This run uses the ASAP7 PDK with modified .lib files. The gates' delay, capacitance and power values were changed, so the results differ from those of the original ASAP7. The other PDK files (.lef, .gds, wire RC) are unchanged.

--- src/rtl/mdu_iter_if.sv ---
// rtl/mdu_iter_if.sv - issue/readback bundle between the EX stage and the multiply/divide unit
interface mdu_iter_if #(
  parameter int WIDTH = 32
);
  logic             start;
  logic [3:0]       op;
  logic [WIDTH-1:0] src_a;
  logic [WIDTH-1:0] src_b;
  logic             req;
  logic [1:0]       read_sel;
  logic             busy;
  logic             done;
  logic [WIDTH-1:0] result;

  modport master (
    output start, op, src_a, src_b, req, read_sel,
    input  busy, done, result
  );

  modport slave (
    input  start, op, src_a, src_b, req, read_sel,
    output busy, done, result
  );
endinterface

--- src/rtl/mdu_iter.sv ---
// rtl/mdu_iter.sv - iterative multiply/divide unit holding architectural HI/LO
module mdu_iter #(
  parameter int WIDTH      = 32,
  parameter int MUL_CYCLES = 5
) (
  input logic       clk,
  input logic       reset,
  mdu_iter_if.slave bus
);

  localparam int W2 = 2 * WIDTH;
  localparam int IW = $clog2(WIDTH + 1);

  localparam logic [3:0] OP_MULT  = 4'd1;
  localparam logic [3:0] OP_MULTU = 4'd2;
  localparam logic [3:0] OP_DIV   = 4'd3;
  localparam logic [3:0] OP_DIVU  = 4'd4;
  localparam logic [3:0] OP_MTHI  = 4'd5;
  localparam logic [3:0] OP_MTLO  = 4'd6;
  localparam logic [3:0] OP_MADD  = 4'd7;
  localparam logic [3:0] OP_MADDU = 4'd8;
  localparam logic [3:0] OP_MSUB  = 4'd9;
  localparam logic [3:0] OP_MSUBU = 4'd10;

  typedef enum logic [2:0] {IDLE, MUL, DIV_PRE, DIV_ITER, DIV_POST} state_t;

  state_t           state;
  logic [WIDTH-1:0] hi, lo;
  logic [WIDTH-1:0] a_q, b_q;
  logic [3:0]       op_q;
  logic [3:0]       cnt;
  logic [IW-1:0]    iter;
  logic [WIDTH-1:0] quo;
  logic [WIDTH-1:0] dvs;
  logic [WIDTH-1:0] rem;
  logic             q_neg, r_neg, div_zero, done_q;

  function automatic logic is_mul(input logic [3:0] o);
    return (o == OP_MULT) || (o == OP_MULTU) || (o == OP_MADD) ||
           (o == OP_MADDU) || (o == OP_MSUB) || (o == OP_MSUBU);
  endfunction

  function automatic logic is_div(input logic [3:0] o);
    return (o == OP_DIV) || (o == OP_DIVU);
  endfunction

  function automatic logic is_signed_op(input logic [3:0] o);
    return (o == OP_MULT) || (o == OP_DIV) || (o == OP_MADD) || (o == OP_MSUB);
  endfunction

  logic             sgn, a_neg, b_neg;
  logic [WIDTH-1:0] abs_a, abs_b;
  logic [W2-1:0]    ext_a, ext_b, prod, acc, mul_res;
  logic [WIDTH:0]   rem_sh;
  logic             rem_ge;
  logic [WIDTH-1:0] rem_sub;
  logic [WIDTH-1:0] q_fin, r_fin;

  // Datapath for the latched op: product/accumulate, operand magnitudes, one divide step, final signs
  always_comb begin
    sgn     = is_signed_op(op_q);
    a_neg   = sgn & a_q[WIDTH-1];
    b_neg   = sgn & b_q[WIDTH-1];
    abs_a   = a_neg ? -a_q : a_q;
    abs_b   = b_neg ? -b_q : b_q;
    ext_a   = sgn ? {{WIDTH{a_q[WIDTH-1]}}, a_q} : {{WIDTH{1'b0}}, a_q};
    ext_b   = sgn ? {{WIDTH{b_q[WIDTH-1]}}, b_q} : {{WIDTH{1'b0}}, b_q};
    prod    = ext_a * ext_b;
    acc     = {hi, lo};
    mul_res = prod;
    if ((op_q == OP_MADD) || (op_q == OP_MADDU)) begin
      mul_res = acc + prod;
    end else if ((op_q == OP_MSUB) || (op_q == OP_MSUBU)) begin
      mul_res = acc - prod;
    end
    // Partial remainder stays below the divisor, so the W-bit difference is exact when it is taken
    rem_sh  = {rem, quo[WIDTH-1]};
    rem_ge  = (rem_sh >= {1'b0, dvs});
    rem_sub = rem_sh[WIDTH-1:0] - dvs;
    q_fin   = q_neg ? -quo : quo;
    r_fin   = r_neg ? -rem : rem;
  end

  // Busy covers the issue cycle of a multi-cycle op so the pipeline stalls immediately
  always_comb begin
    bus.busy = (state != IDLE) |
               (bus.start & (is_mul(bus.op) | is_div(bus.op)) & ~bus.req);
    bus.done = done_q;
    case (bus.read_sel)
      2'b01:   bus.result = lo;
      2'b10:   bus.result = hi;
      default: bus.result = '0;
    endcase
  end

  // Control FSM plus HI/LO and all iteration state; HI/LO only change at mt*, MUL end and DIV_POST
  always_ff @(posedge clk) begin
    if (!reset) begin
      state    <= IDLE;
      hi       <= '0;
      lo       <= '0;
      a_q      <= '0;
      b_q      <= '0;
      op_q     <= '0;
      cnt      <= '0;
      iter     <= '0;
      quo      <= '0;
      dvs      <= '0;
      rem      <= '0;
      q_neg    <= 1'b0;
      r_neg    <= 1'b0;
      div_zero <= 1'b0;
      done_q   <= 1'b0;
    end else begin
      done_q <= 1'b0;
      case (state)
        IDLE: begin
          if (bus.start && !bus.req) begin
            if (is_mul(bus.op)) begin
              a_q   <= bus.src_a;
              b_q   <= bus.src_b;
              op_q  <= bus.op;
              cnt   <= 4'(MUL_CYCLES - 1);
              state <= MUL;
            end else if (is_div(bus.op)) begin
              a_q   <= bus.src_a;
              b_q   <= bus.src_b;
              op_q  <= bus.op;
              state <= DIV_PRE;
            end else if (bus.op == OP_MTHI) begin
              hi <= bus.src_a;
            end else if (bus.op == OP_MTLO) begin
              lo <= bus.src_a;
            end
          end
        end
        MUL: begin
          if (cnt == 4'd0) begin
            {hi, lo} <= mul_res;
            done_q   <= 1'b1;
            state    <= IDLE;
          end else begin
            cnt <= cnt - 4'd1;
          end
        end
        DIV_PRE: begin
          quo      <= abs_a;
          dvs      <= abs_b;
          rem      <= '0;
          q_neg    <= a_neg ^ b_neg;
          r_neg    <= a_neg;
          div_zero <= (b_q == '0);
          iter     <= '0;
          state    <= DIV_ITER;
        end
        DIV_ITER: begin
          if (rem_ge) begin
            rem <= rem_sub;
            quo <= {quo[WIDTH-2:0], 1'b1};
          end else begin
            rem <= rem_sh[WIDTH-1:0];
            quo <= {quo[WIDTH-2:0], 1'b0};
          end
          if (iter == IW'(WIDTH - 1)) begin
            state <= DIV_POST;
          end else begin
            iter <= iter + IW'(1);
          end
        end
        DIV_POST: begin
          // Divide-by-zero has a fixed architectural result independent of signedness
          if (div_zero) begin
            lo <= '1;
            hi <= a_q;
          end else begin
            lo <= q_fin;
            hi <= r_fin;
          end
          done_q <= 1'b1;
          state  <= IDLE;
        end
        default: state <= IDLE;
      endcase
    end
  end

endmodule
--- src/flat_wrapper.sv ---
// flat-port wrapper written by rule: the top's interface ports become plain ports
module mdu_iter_flat 
#(
  parameter int WIDTH      = 32,
  parameter int MUL_CYCLES = 5
)
  (clk, reset, bus_start, bus_op, bus_src_a, bus_src_b, bus_req, bus_read_sel, bus_busy, bus_done, bus_result);
  mdu_iter_if #(.WIDTH(WIDTH)) bus_i ();
  input logic clk;
  input logic reset;
  input wire logic [$bits(bus_i.start)-1:0] bus_start;
  input wire logic [$bits(bus_i.op)-1:0] bus_op;
  input wire logic [$bits(bus_i.src_a)-1:0] bus_src_a;
  input wire logic [$bits(bus_i.src_b)-1:0] bus_src_b;
  input wire logic [$bits(bus_i.req)-1:0] bus_req;
  input wire logic [$bits(bus_i.read_sel)-1:0] bus_read_sel;
  output wire logic [$bits(bus_i.busy)-1:0] bus_busy;
  output wire logic [$bits(bus_i.done)-1:0] bus_done;
  output wire logic [$bits(bus_i.result)-1:0] bus_result;
  assign bus_i.start = bus_start;
  assign bus_i.op = bus_op;
  assign bus_i.src_a = bus_src_a;
  assign bus_i.src_b = bus_src_b;
  assign bus_i.req = bus_req;
  assign bus_i.read_sel = bus_read_sel;
  assign bus_busy = bus_i.busy;
  assign bus_done = bus_i.done;
  assign bus_result = bus_i.result;
  mdu_iter #(.WIDTH(WIDTH), .MUL_CYCLES(MUL_CYCLES)) u_core (.clk(clk), .reset(reset), .bus(bus_i));
endmodule
--- config.mk ---
export PLATFORM = asap7
export DESIGN_NAME = mdu_iter_flat
export DESIGN_NICKNAME = d
export VERILOG_FILES = /design/src/rtl/mdu_iter_if.sv /design/src/rtl/mdu_iter.sv /design/src/flat_wrapper.sv
export SDC_FILE = /design/constraint.sdc
export NUM_CORES = 2
export LEC_CHECK = 0
export BUFFER_PORTS_ARGS = -buffer_cell BUFx2_ASAP7_75t_R
export CORE_ASPECT_RATIO = 1.2
export CORE_UTILIZATION = 34
export CORNER = WC
export DETAILED_ROUTE_END_ITERATION = 10
export PLACE_DENSITY_LB_ADDON = 0.12
export SLEW_MARGIN = 5
export SYNTH_ARGS = -nofsm -noshare
export SYNTH_HDL_FRONTEND = slang
export SYNTH_SLANG_ARGS = --single-unit
export WC_NLDM_LIB_FILES = /design/modified/asap7sc7p5t_AO_RVT_SS_nldm_211120.lib /design/modified/asap7sc7p5t_INVBUF_RVT_SS_nldm_220122.lib /design/modified/asap7sc7p5t_OA_RVT_SS_nldm_211120.lib /design/modified/asap7sc7p5t_SIMPLE_RVT_SS_nldm_211120.lib /design/modified/asap7sc7p5t_SEQ_RVT_SS_nldm_220123.lib
--- constraint.sdc ---
# times in ps, capacitances in fF
create_clock -name clk -period 2430 [get_ports clk]
set_input_delay 486 -clock clk [delete_from_list [all_inputs] [get_ports clk]]
set_output_delay 486 -clock clk [all_outputs]
set_load 2 [all_outputs]
--- asap7_excerpts/config.mk ---
# From asap7/config.mk (excerpt)
# The design's config.mk overrides what is set with ?=.
export DONT_USE_CELLS          = *x1p*_ASAP7* *xp*_ASAP7*
export DONT_USE_CELLS          += SDF* ICG*
export PLACE_DENSITY ?= 0.60
export MIN_ROUTING_LAYER       ?= M2
export MIN_CLK_ROUTING_LAYER   ?= M4
export MAX_ROUTING_LAYER       ?= M7
--- asap7_excerpts/tech.lef ---
# From asap7/lef/asap7_tech_1x_201209.lef (excerpt)
LAYER M2
  TYPE ROUTING ;
  DIRECTION HORIZONTAL ;
  WIDTH 0.018 ;
  PITCH 0.045 0.036 ;
END M2
LAYER M3
  TYPE ROUTING ;
  DIRECTION VERTICAL ;
  PITCH 0.036 ;
  WIDTH 0.018 ;
END M3
LAYER M4
  TYPE ROUTING ;
  DIRECTION HORIZONTAL ;
  PITCH 0.048 ;
  WIDTH 0.024 ;
END M4
LAYER M5
  TYPE ROUTING ;
  DIRECTION VERTICAL ;
  PITCH 0.048 ;
  WIDTH 0.024 ;
END M5
LAYER M6
  TYPE ROUTING ;
  DIRECTION HORIZONTAL ;
  PITCH 0.064 ;
  WIDTH 0.032 ;
END M6
LAYER M7
  TYPE ROUTING ;
  DIRECTION VERTICAL ;
  PITCH 0.064 ;
  WIDTH 0.032 ;
  TYPE ROUTING ;
  DIRECTION VERTICAL ;
END M7
# From asap7/lef/asap7sc7p5t_28_R_1x_220121a.lef (excerpt)
SITE asap7sc7p5t
  CLASS CORE ;
  SIZE 0.054 BY 0.270 ;
END asap7sc7p5t
--- asap7_excerpts/setRC.tcl ---
# From asap7/setRC.tcl (excerpt)
# kohm/um and fF/um, for estimates until the routed wires are extracted.
set_layer_rc -layer M2 -resistance 4.62311E-02 -capacitance 1.84542E-01
set_layer_rc -layer M3 -resistance 3.63251E-02 -capacitance 1.53955E-01
set_layer_rc -layer M4 -resistance 2.03083E-02 -capacitance 1.89434E-01
set_layer_rc -layer M5 -resistance 1.93005E-02 -capacitance 1.71593E-01
set_layer_rc -layer M6 -resistance 1.18619E-02 -capacitance 1.76146E-01
set_layer_rc -layer M7 -resistance 1.25311E-02 -capacitance 1.47030E-01
set_wire_rc -signal -resistance 3.23151E-02 -capacitance 1.73323E-01
set_wire_rc -clock -resistance 5.13971E-02 -capacitance 1.44549E-01
--- asap7_excerpts/modified/cells.lib ---
/* modified .lib (not the original values) */
/* An excerpt, not the whole library; the values are the modified ones that the flow read. It holds,
   for a selection of cell families, the type with the most instances after synthesis. Some cells of
   the worst setup path after synthesis are included. Delay tables are given for some arcs of that
   path, cut to the rows and columns near its slews and loads. Of an arc's conditions, only those
   that set its delay on the path are kept. Further tables are examples, with their first few index
   points only. All files have the units and conditions of the first. Other cells, attributes and
   tables are omitted. */
/* /design/modified/asap7sc7p5t_AO_RVT_SS_nldm_211120.lib (modified) */
library (asap7sc7p5t_AO_RVT_SS_nldm_211120) {
  delay_model : table_lookup;
  capacitive_load_unit (1,ff);
  leakage_power_unit : "1pW";
  time_unit : "1ps";
  voltage_unit : "1V";
  nom_voltage : 0.63;
  lu_table_template (delay_template_7x7_x1) {
    variable_1 : input_net_transition;
    variable_2 : total_output_net_capacitance;
  }
  cell (AO21x1_ASAP7_75t_R) {
    area : 0.08748;
    leakage_power () {
      value : 3366.65;
    }
    pin (Y) {
      direction : output;
      function : "(A1 * A2) + (B)";
    }
    pin (A1) {
      direction : input;
      capacitance : 0.44762;
    }
    pin (A2) {
      direction : input;
      capacitance : 0.459579;
    }
    pin (B) {
      direction : input;
      capacitance : 0.460353;
    }
  }
  cell (AO33x2_ASAP7_75t_R) {
    area : 0.1458;
    pin (Y) {
      direction : output;
      function : "(A1 * A2 * A3) + (B1 * B2 * B3)";
      timing () {
        related_pin : "B2";
        timing_sense : positive_unate;
        timing_type : combinational;
        when : "(A1 * A2 * !A3 * B1 * B3)";
        cell_fall (delay_template_7x7_x1) {
          index_1 ("10, 20");
          index_2 ("1.44, 2.88, 5.76");
          values ( \
            "65.2914, 72.3787, 83.463", \
            "68.2308, 75.329, 86.4167" \
          );
        }
      }
    }
    pin (A1) {
      direction : input;
      capacitance : 0.397727;
    }
    pin (A2) {
      direction : input;
      capacitance : 0.343714;
    }
    pin (A3) {
      direction : input;
      capacitance : 0.373034;
    }
    pin (B1) {
      direction : input;
      capacitance : 0.42643;
    }
    pin (B2) {
      direction : input;
      capacitance : 0.376183;
    }
    pin (B3) {
      direction : input;
      capacitance : 0.394226;
    }
  }
}
/* /design/modified/asap7sc7p5t_INVBUF_RVT_SS_nldm_220122.lib (modified) */
library (asap7sc7p5t_INVBUF_RVT_SS_nldm_211120) {
  lu_table_template (delay_template_7x7_x1) {
    variable_1 : input_net_transition;
    variable_2 : total_output_net_capacitance;
  }
  power_lut_template (power_template_7x7_x1) {
    variable_1 : input_transition_time;
    variable_2 : total_output_net_capacitance;
  }
  cell (BUFx2_ASAP7_75t_R) {
    area : 0.0729;
    leakage_power () {
      value : 3356.9;
    }
    pin (Y) {
      direction : output;
      function : "A";
      timing () {
        related_pin : "A";
        timing_sense : positive_unate;
        timing_type : combinational;
        cell_fall (delay_template_7x7_x1) {
          index_1 ("10, 20, 40");
          index_2 ("1.44, 2.88, 5.76, 11.52");
          values ( \
            "25.8211, 29.8975, 36.859, 49.5982", \
            "29.0034, 33.0942, 40.0463, 52.8081", \
            "35.1905, 39.288, 46.2126, 58.842" \
          );
        }
      }
    }
    pin (A) {
      direction : input;
      capacitance : 0.5065;
    }
  }
  cell (INVx1_ASAP7_75t_R) {
    area : 0.04374;
    leakage_power () {
      value : 1272.88;
    }
    pin (Y) {
      direction : output;
      function : "!A";
      timing () {
        related_pin : "A";
        timing_sense : negative_unate;
        timing_type : combinational;
        cell_rise (delay_template_7x7_x1) {
          index_1 ("5, 10, 20");
          index_2 ("0.72, 1.44, 2.88");
          values ( \
            "6.2597, 9.21268, 15.0436", \
            "7.37447, 10.3478, 16.1854", \
            "9.5823, 12.6181, 18.4688" \
          );
        }
      }
      internal_power () {
        related_pin : "A";
        rise_power (power_template_7x7_x1) {
          index_1 ("5, 10");
          index_2 ("0.72, 1.44");
          values ( \
            "0.0910845, 0.0924906", \
            "0.0884807, 0.0904849" \
          );
        }
      }
    }
    pin (A) {
      direction : input;
      capacitance : 0.491951;
    }
  }
}
/* /design/modified/asap7sc7p5t_OA_RVT_SS_nldm_211120.lib (modified) */
library (asap7sc7p5t_OA_RVT_SS_nldm_211120) {
  lu_table_template (delay_template_7x7_x1) {
    variable_1 : input_net_transition;
    variable_2 : total_output_net_capacitance;
  }
  cell (OA21x2_ASAP7_75t_R) {
    area : 0.10206;
    leakage_power () {
      value : 5914.76;
    }
    pin (Y) {
      direction : output;
      function : "(A1 * B) + (A2 * B)";
      timing () {
        related_pin : "B";
        timing_sense : positive_unate;
        timing_type : combinational;
        when : "(A1 * !A2)";
        cell_rise (delay_template_7x7_x1) {
          index_1 ("20, 40");
          index_2 ("1.44, 2.88");
          values ( \
            "41.5808, 48.4175", \
            "47.4213, 54.2539" \
          );
        }
      }
    }
    pin (A1) {
      direction : input;
      capacitance : 0.584826;
    }
    pin (A2) {
      direction : input;
      capacitance : 0.618933;
    }
    pin (B) {
      direction : input;
      capacitance : 0.606033;
    }
  }
}
/* /design/modified/asap7sc7p5t_SIMPLE_RVT_SS_nldm_211120.lib (modified) */
library (asap7sc7p5t_SIMPLE_RVT_SS_nldm_211120) {
  lu_table_template (delay_template_7x7_x1) {
    variable_1 : input_net_transition;
    variable_2 : total_output_net_capacitance;
  }
  power_lut_template (power_template_7x7_x1) {
    variable_1 : input_transition_time;
    variable_2 : total_output_net_capacitance;
  }
  cell (AND2x2_ASAP7_75t_R) {
    area : 0.08748;
    leakage_power () {
      value : 4291.07;
    }
    pin (Y) {
      direction : output;
      function : "(A * B)";
    }
    pin (A) {
      direction : input;
      capacitance : 0.536995;
    }
    pin (B) {
      direction : input;
      capacitance : 0.588466;
    }
  }
  cell (AND3x1_ASAP7_75t_R) {
    area : 0.08748;
    pin (Y) {
      direction : output;
      function : "(A * B * C)";
      timing () {
        related_pin : "B";
        timing_sense : positive_unate;
        timing_type : combinational;
        cell_rise (delay_template_7x7_x1) {
          index_1 ("10, 20, 40");
          index_2 ("0.72, 1.44");
          values ( \
            "25.1528, 29.398", \
            "26.9002, 31.13", \
            "30.297, 34.5038" \
          );
        }
      }
    }
    pin (A) {
      direction : input;
      capacitance : 0.658402;
    }
    pin (B) {
      direction : input;
      capacitance : 0.61336;
    }
    pin (C) {
      direction : input;
      capacitance : 0.612412;
    }
  }
  cell (FAx1_ASAP7_75t_R) {
    area : 0.20412;
    leakage_power () {
      value : 7731.25;
    }
    pin (CON) {
      direction : output;
      function : "(!A * !B) + (!A * !CI) + (!B * !CI)";
      timing () {
        related_pin : "A";
        timing_sense : negative_unate;
        timing_type : combinational;
        cell_rise (delay_template_7x7_x1) {
          index_1 ("5, 10");
          index_2 ("0.72, 1.44");
          values ( \
            "22.3486, 29.4981", \
            "23.654, 30.8254" \
          );
        }
      }
      internal_power () {
        related_pin : "CI";
        when : "(!A * B)";
        rise_power (power_template_7x7_x1) {
          index_1 ("5, 10");
          index_2 ("0.72, 1.44");
          values ( \
            "0.100059, 0.100415", \
            "0.0994489, 0.100064" \
          );
        }
      }
    }
    pin (SN) {
      direction : output;
      function : "(A * B * !CI) + (A * !B * CI) + (!A * B * CI) + (!A * !B * !CI)";
    }
    pin (A) {
      direction : input;
      capacitance : 1.69823;
    }
    pin (B) {
      direction : input;
      capacitance : 1.85817;
    }
    pin (CI) {
      direction : input;
      capacitance : 1.41006;
    }
  }
  cell (NAND2x1_ASAP7_75t_R) {
    area : 0.08748;
    leakage_power () {
      value : 1631.84;
    }
    pin (Y) {
      direction : output;
      function : "(!A) + (!B)";
      timing () {
        related_pin : "A";
        timing_sense : negative_unate;
        timing_type : combinational;
        cell_rise (delay_template_7x7_x1) {
          index_1 ("10, 20, 40");
          index_2 ("0.72, 1.44, 2.88");
          values ( \
            "18.7649, 24.1722, 34.7123", \
            "22.7609, 28.1353, 38.6757", \
            "30.293, 36.448, 47.1715" \
          );
        }
      }
    }
    pin (A) {
      direction : input;
      capacitance : 1.17462;
    }
    pin (B) {
      direction : input;
      capacitance : 1.17404;
    }
  }
  cell (NOR2x1_ASAP7_75t_R) {
    area : 0.08748;
    leakage_power () {
      value : 3638.31;
    }
    pin (Y) {
      direction : output;
      function : "(!A * !B)";
      timing () {
        related_pin : "B";
        timing_sense : negative_unate;
        timing_type : combinational;
        cell_fall (delay_template_7x7_x1) {
          index_1 ("40, 80");
          index_2 ("0.72, 1.44");
          values ( \
            "22.8634, 28.6399", \
            "30.9622, 39.095" \
          );
        }
      }
    }
    pin (A) {
      direction : input;
      capacitance : 0.789772;
    }
    pin (B) {
      direction : input;
      capacitance : 0.802749;
    }
  }
  cell (OR2x2_ASAP7_75t_R) {
    area : 0.08748;
    leakage_power () {
      value : 4724.65;
    }
    pin (Y) {
      direction : output;
      function : "(A) + (B)";
    }
    pin (A) {
      direction : input;
      capacitance : 0.525068;
    }
    pin (B) {
      direction : input;
      capacitance : 0.540371;
    }
  }
  cell (OR4x1_ASAP7_75t_R) {
    area : 0.10206;
    pin (Y) {
      direction : output;
      function : "(A) + (B) + (C) + (D)";
      timing () {
        related_pin : "B";
        timing_sense : positive_unate;
        timing_type : combinational;
        cell_fall (delay_template_7x7_x1) {
          index_1 ("5, 10, 20");
          index_2 ("0.72, 1.44, 2.88");
          values ( \
            "49.8418, 55.7027, 65.1009", \
            "50.6478, 56.5241, 65.9081", \
            "52.3089, 58.1904, 67.5728" \
          );
        }
      }
    }
    pin (A) {
      direction : input;
      capacitance : 0.614927;
    }
    pin (B) {
      direction : input;
      capacitance : 0.565967;
    }
    pin (C) {
      direction : input;
      capacitance : 0.561497;
    }
    pin (D) {
      direction : input;
      capacitance : 0.58269;
    }
  }
  cell (XNOR2x2_ASAP7_75t_R) {
    area : 0.16038;
    leakage_power () {
      value : 6461.52;
    }
    pin (Y) {
      direction : output;
      function : "(A * B) + (!A * !B)";
      timing () {
        related_pin : "B";
        timing_sense : negative_unate;
        timing_type : combinational;
        when : "!A";
        cell_fall (delay_template_7x7_x1) {
          index_1 ("20, 40, 80");
          index_2 ("1.44, 2.88, 5.76");
          values ( \
            "54.8325, 60.3185, 69.1818", \
            "60.1381, 65.6331, 74.488", \
            "67.7111, 73.1744, 82.0275" \
          );
        }
      }
      internal_power () {
        related_pin : "B";
        when : "!A";
        rise_power (power_template_7x7_x1) {
          index_1 ("5, 10, 20");
          index_2 ("1.44, 2.88");
          values ( \
            "0.216339, 0.219425", \
            "0.214359, 0.217381", \
            "0.212407, 0.215446" \
          );
        }
      }
    }
    pin (A) {
      direction : input;
      capacitance : 0.920235;
    }
    pin (B) {
      direction : input;
      capacitance : 0.875967;
    }
  }
}
/* /design/modified/asap7sc7p5t_SEQ_RVT_SS_nldm_220123.lib (modified) */
library (asap7sc7p5t_SEQ_RVT_SS_nldm_220123) {
  lu_table_template (delay_template_7x7) {
    variable_1 : input_net_transition;
    variable_2 : total_output_net_capacitance;
  }
  cell (DFFHQNx1_ASAP7_75t_R) {
    area : 0.2916;
    leakage_power () {
      value : 3966.78;
    }
    pin (QN) {
      direction : output;
      function : "IQN";
      timing () {
        related_pin : "CLK";
        timing_sense : non_unate;
        timing_type : rising_edge;
        cell_fall (delay_template_7x7) {
          index_1 ("5, 10");
          index_2 ("0.72, 1.44, 2.88");
          values ( \
            "45.5026, 50.986, 59.6174", \
            "46.6991, 52.1797, 60.8197" \
          );
        }
      }
    }
    pin (CLK) {
      direction : input;
      capacitance : 0.56723;
    }
    pin (D) {
      direction : input;
      capacitance : 0.666402;
    }
    ff (IQN,IQNN) {
      clocked_on : "CLK";
      next_state : "!D";
    }
  }
}
Results with the modified .lib:
== Use of the excerpt's cells after synthesis ==
{| class="wikitable"
|+ Instances and area
! cell !! number !! area (sq um)
|-
| INVx1 || 2387 || 104.407
|-
| FAx1 || 1252 || 255.558
|-
| NOR2x1 || 1171 || 102.439
|-
| XNOR2x2 || 739 || 118.521
|-
| BUFx2 || 604 || 44.032
|-
| NAND2x1 || 372 || 32.543
|-
| AO21x1 || 347 || 30.356
|-
| AND2x2 || 323 || 28.256
|-
| OA21x2 || 265 || 27.046
|-
| OR2x2 || 256 || 22.395
|-
| DFFHQNx1 || 245 || 71.442
|-
| AND3x1 || 206 || 18.021
|-
| OR4x1 || 44 || 4.491
|-
| AO33x2 || 1 || 0.146
|-
| other types (33) || 1729 || 225.392
|-
| total || 9941 || 1085.044
|}

== Worst setup path after synthesis, arc by arc ==
OpenSTA, ideal clock, no wires.

* Path kind: register -> register
* Launch clock arrival: 0.0 ps

{| class="wikitable"
|+ Arcs
! cell !! timing arc !! edges !! input transition (ps) !! fanout !! load capacitance (fF) !! cell delay (ps)
|-
| DFFHQNx1 || CLK to QN || rise to fall || 0.0 || 1 || 0.51 || 42.7
|-
| BUFx2 || A to Y || fall to fall || 18.3 || 6 || 5.38 || 38.6
|-
| NAND2x1 || A to Y || fall to rise || 29.7 || 1 || 0.61 || 25.5
|-
| OA21x2 || B to Y || rise to rise || 26.2 || 3 || 1.62 || 44.3
|-
| OR3x1 || C to Y || rise to rise || 24.5 || 5 || 3.10 || 40.1
|-
| BUFx2 || A to Y || rise to rise || 45.3 || 10 || 6.68 || 49.3
|-
| BUFx2 || A to Y || rise to rise || 46.7 || 10 || 6.08 || 47.9
|-
| BUFx2 || A to Y || rise to rise || 43.1 || 10 || 6.18 || 47.4
|-
| BUFx2 || A to Y || rise to rise || 43.6 || 10 || 5.17 || 44.5
|-
| BUFx2 || A to Y || rise to rise || 37.5 || 10 || 6.60 || 47.1
|-
| BUFx2 || A to Y || rise to rise || 46.0 || 10 || 8.08 || 53.5
|-
| NOR2x1 || B to Y || rise to fall || 55.3 || 1 || 1.41 || 32.4
|-
| (+28 left out) || -- || -- || -- || -- || -- || --
|-
| OA21x2 || A2 to Y || fall to fall || 26.3 || 3 || 2.28 || 53.5
|-
| XOR2x2 || B to Y || fall to rise || 26.1 || 5 || 5.02 || 67.6
|-
| XNOR2x2 || B to Y || rise to fall || 43.3 || 2 || 1.09 || 59.4
|-
| OR4x1 || B to Y || fall to fall || 16.9 || 2 || 1.04 || 54.4
|-
| OR4x1 || D to Y || fall to fall || 24.2 || 1 || 1.14 || 59.6
|-
| OA31x2 || A3 to Y || fall to fall || 25.0 || 3 || 2.61 || 54.1
|-
| AO211x2 || A1 to Y || fall to fall || 31.1 || 2 || 1.87 || 46.4
|-
| AO21x1 || A1 to Y || fall to fall || 20.6 || 1 || 0.37 || 34.4
|-
| AO33x2 || B2 to Y || fall to fall || 13.7 || 1 || 1.43 || 66.3
|-
| XNOR2x1 || B to Y || fall to rise || 26.7 || 1 || 0.46 || 17.8
|-
| AO21x1 || A2 to Y || rise to rise || 21.3 || 1 || 0.61 || 31.1
|-
| AND3x1 || B to Y || rise to rise || 17.7 || 1 || 0.67 || 26.2
|}

* Arrival time: 2407.3 ps
* Data required time: 2411.1 ps
* Slack: 3.8 ps

Results with the modified .lib:
==> impl_metrics.json <==
{
  "synth.most_common_cell": "INVx1",
  "cts_tree": "done",
  "wl_m2_mm": 13.99,
  "power.density_nw_per_um2": 625.4,
  "worstReg2RegEnd": "u_core.hi[29]",
  "port_buffers": 107,
  "m4_length_mm": 3.066,
  "start_util_pct": 34.21,
  "synth_top_cell_by_area": "FAx1",
  "cap_violations": 0,
  "die_width_um": 53.57,
  "ios": 108,
  "max_freq_mhz": 430.5,
  "grt_setup_unrepaired": "false",
  "syn_area_per_cell_um2": 0.1091,
  "ys_warn_count": 1,
  "min_to": "u_core.state[2]",
  "r2r_cells": 39,
  "hpwl_mm": 30.61,
  "cts_made_buffers": 23,
  "post_drt_wl_per_cell_um": 3.568,
  "yosys.area.top_type_share_pct": 23.55,
  "max_stage_delay_ps": 143,
  "min_period_ps": 2323,
  "synth_area_um2": 1085,
  "leakage_nw": 32730,
  "place_congestion": 0.6417,
  "cts_setup_buffers": 0,
  "syn_inst": 9941,
  "synth-seq-cells": 245,
  "grt_max_degree": 79,
  "drtIter0Drc": 1962,
  "seq_area_frac_synth_pct": 6.584,
  "area.sequential_um2": 72.36,
  "grt_overflow": 0,
  "clock-sinks": 245,
  "slew_headroom_pct": -0.1662,
  "syn-num-nets": 11270,
  "slowest_stage": "FAx1",
  "rrSetupSlack_ps": 107,
  "fp.dieH_um": 63.88,
  "hold_class": "reg2reg",
  "synth_ff_type": "DFFHQNx1",
  "maxSlewViolCount": 1,
  "setup_viol": 0,
  "final_layout_size_suffix_gt1_share_pct": 29.52,
  "placement_rows": 228,
  "clkLatencyLatePin_ps": 109,
  "ys_top_cells_by_count": "INVx1, FAx1, NOR2x1",
  "routed_wl_mm": 36.88,
  "hold_depth": 1,
  "vias": 81090,
  "clock-root-buffer": "BUFx16f",
  "fill_cells": 16390,
  "die_area_um2": 3422,
  "cts-resized-gates": 0,
  "ant_nets": 0,
  "cts_max_path_buffers": 3,
  "core_area_um2": 3171,
  "path_max_fanout": 26,
  "stdcell_area_um2": 1098,
  "worst_slew_pin_slew_ps": 320.5,
  "area_growth_pct": 1.197,
  "layout.nets": 10960,
  "vias_per_cell": 7.846,
  "ir_drop_mv": 0.5835,
  "finalHoldViolCount": 0,
  "ys_top_cells_by_area": "FAx1, XNOR2x2, INVx1, NOR2x1, DFFHQNx1",
  "cp-end-kind": "flip-flop",
  "m3_length_mm": 19.06,
  "ctsHoldBuffers": 0,
  "h-tree-depth": 1,
  "yosysUniqueCellTypes": 47,
  "violations": "slew limit",
  "async_reset_ff_share_pct": 0,
  "crit_required_ps": 2527,
  "final_util_pct": 34.62,
  "timing.setup.tns_ps": 0,
  "diodes": 0,
  "path_clk_slew_ps": 20,
  "grt_pass1_wl_mm": 51.39,
  "grt_pass1_vias": 73330,
  "multiInputGateArea_um2": 864.6,
  "status": "finished, violations left",
  "skew_ps": 11.45,
  "r2r-start": "u_core.a_q[3]",
  "track_usage_pct": 12.67,
  "min_from": "u_core.iter[5]",
  "crit_type": "reg2reg",
  "worstPathArrival_ps": 2420,
  "placed_area_um2": 1083,
  "min_period_over_period_pct": 95.59,
  "firstDrtPassIters": 6,
  "cp-start-kind": "flip-flop",
  "drc": 0
}
sequential cells by signal, summed over array words and instances, names as in the netlist, 6 cells and up:
register     cells
u_core.iter      6
u_core.hi       32
u_core.rem      32
u_core.b_q      32
u_core.dvs      32
u_core.quo      32
u_core.lo       32
u_core.a_q      32
cells by family (layout without fill, tap and decap cells):
family | after synthesis | in the layout | share of synthesized area [%]
AOI/OAI and AO/OA | 1408 | 1408 | 15.06
xor gates and xnor gates | 1017 | 1017 | 15.04
adders and majority gates | 1546 | 1546 | 27.11
buffers and inverters | 2997 | 2706 | 13.74
DFF | 245 | 245 | 6.584
and+or+nand+nor | 2728 | 2728 | 22.47
layout by cell type (no fill, tap or decap), types with 83 or more instances in the layout:
master and instances:
AOI21x1 83, AND3x1 206, OR2x2 256, OA21x2 265, FAx1 1252, INVx1 2385
AO21x1 346, XOR2x2 270, NAND2x1 372, DFFHQNx1 182, OA211x2 246, BUFx2 209
OAI21x1 149, OR3x1 227, AND2x2 323, AO221x1 91, NOR2x1 1171, MAJx2 294
XNOR2x2 739
power breakdown:
| group | internal (mW) | total (mW) | leakage (nW) | switching (mW) |
|---|---|---|---|---|
| Clock | 0.0807 | 0.138 | 484 | 0.0568 |
| Sequential | 0.0723 | 0.102 | 835 | 0.0289 |
| Combinational | 0.155 | 0.447 | 31400 | 0.261 |
area by class of cell:
cell class / count / share of cell area (%)
multi-input combinational: 6699 / 78.74
sequential: 245 / 6.590
timing repair buffer: 277 / 2.054
clock buffer: 25 / 0.9056
clock inverter: 17 / 0.3811
inverter: 2387 / 9.511
tap: 686 / 1.822
critical path: cells and delay by family (launching register included):
kind / cells / cell delay (ps)
AND/OR/NAND/NOR: 13 / 567
buffers and inverters: 1 / 119
AO/OA/AOI/OAI: 16 / 852
adder cells (fa/ha/maj): 3 / 296
flip-flops: 1 / 84
XOR/XNOR: 6 / 359
how the worst max path moves through the flow:
| stage | to | start | cells after the start |
|---|---|---|---|
| finish | u_core.hi[29] | u_core.a_q[3] | 39 |
| CTS | u_core.hi[29] | u_core.a_q[3] | 39 |
| floorplan | u_core.hi[31] | u_core.op_q[1] | 50 |
| global placement | u_core.hi[31] | u_core.op_q[1] | 44 |
| detailed placement | u_core.hi[31] | u_core.op_q[1] | 42 |
| global route | u_core.hi[29] | u_core.a_q[3] | 39 |
stage by stage:
stage               worst slack, ps  power [mW]  hold slack, ps  instances
floorplan                     3.825      0.4770           56.47       9941
global placement              123.2      0.5458           58.08      10290
detailed placement            122.2      0.5466           58.83      10290
CTS                           117.0      0.6847           52.70      10340
global route                  39.65      0.7096           58.51      10340
finish                        107.1      0.6867           51.12      10340
per-layer routing:
metal	share of wire [%]	global-route usage, %	up-vias
M1	-	-	26940
M2	38	29.24	49410
M3	52	27.42	4460
M4	8.3	2.810	280
M5	2.1	1.685	0
M6	0	0	0
M7	0	0.003195	-
(Power assumes the default switching activity.)
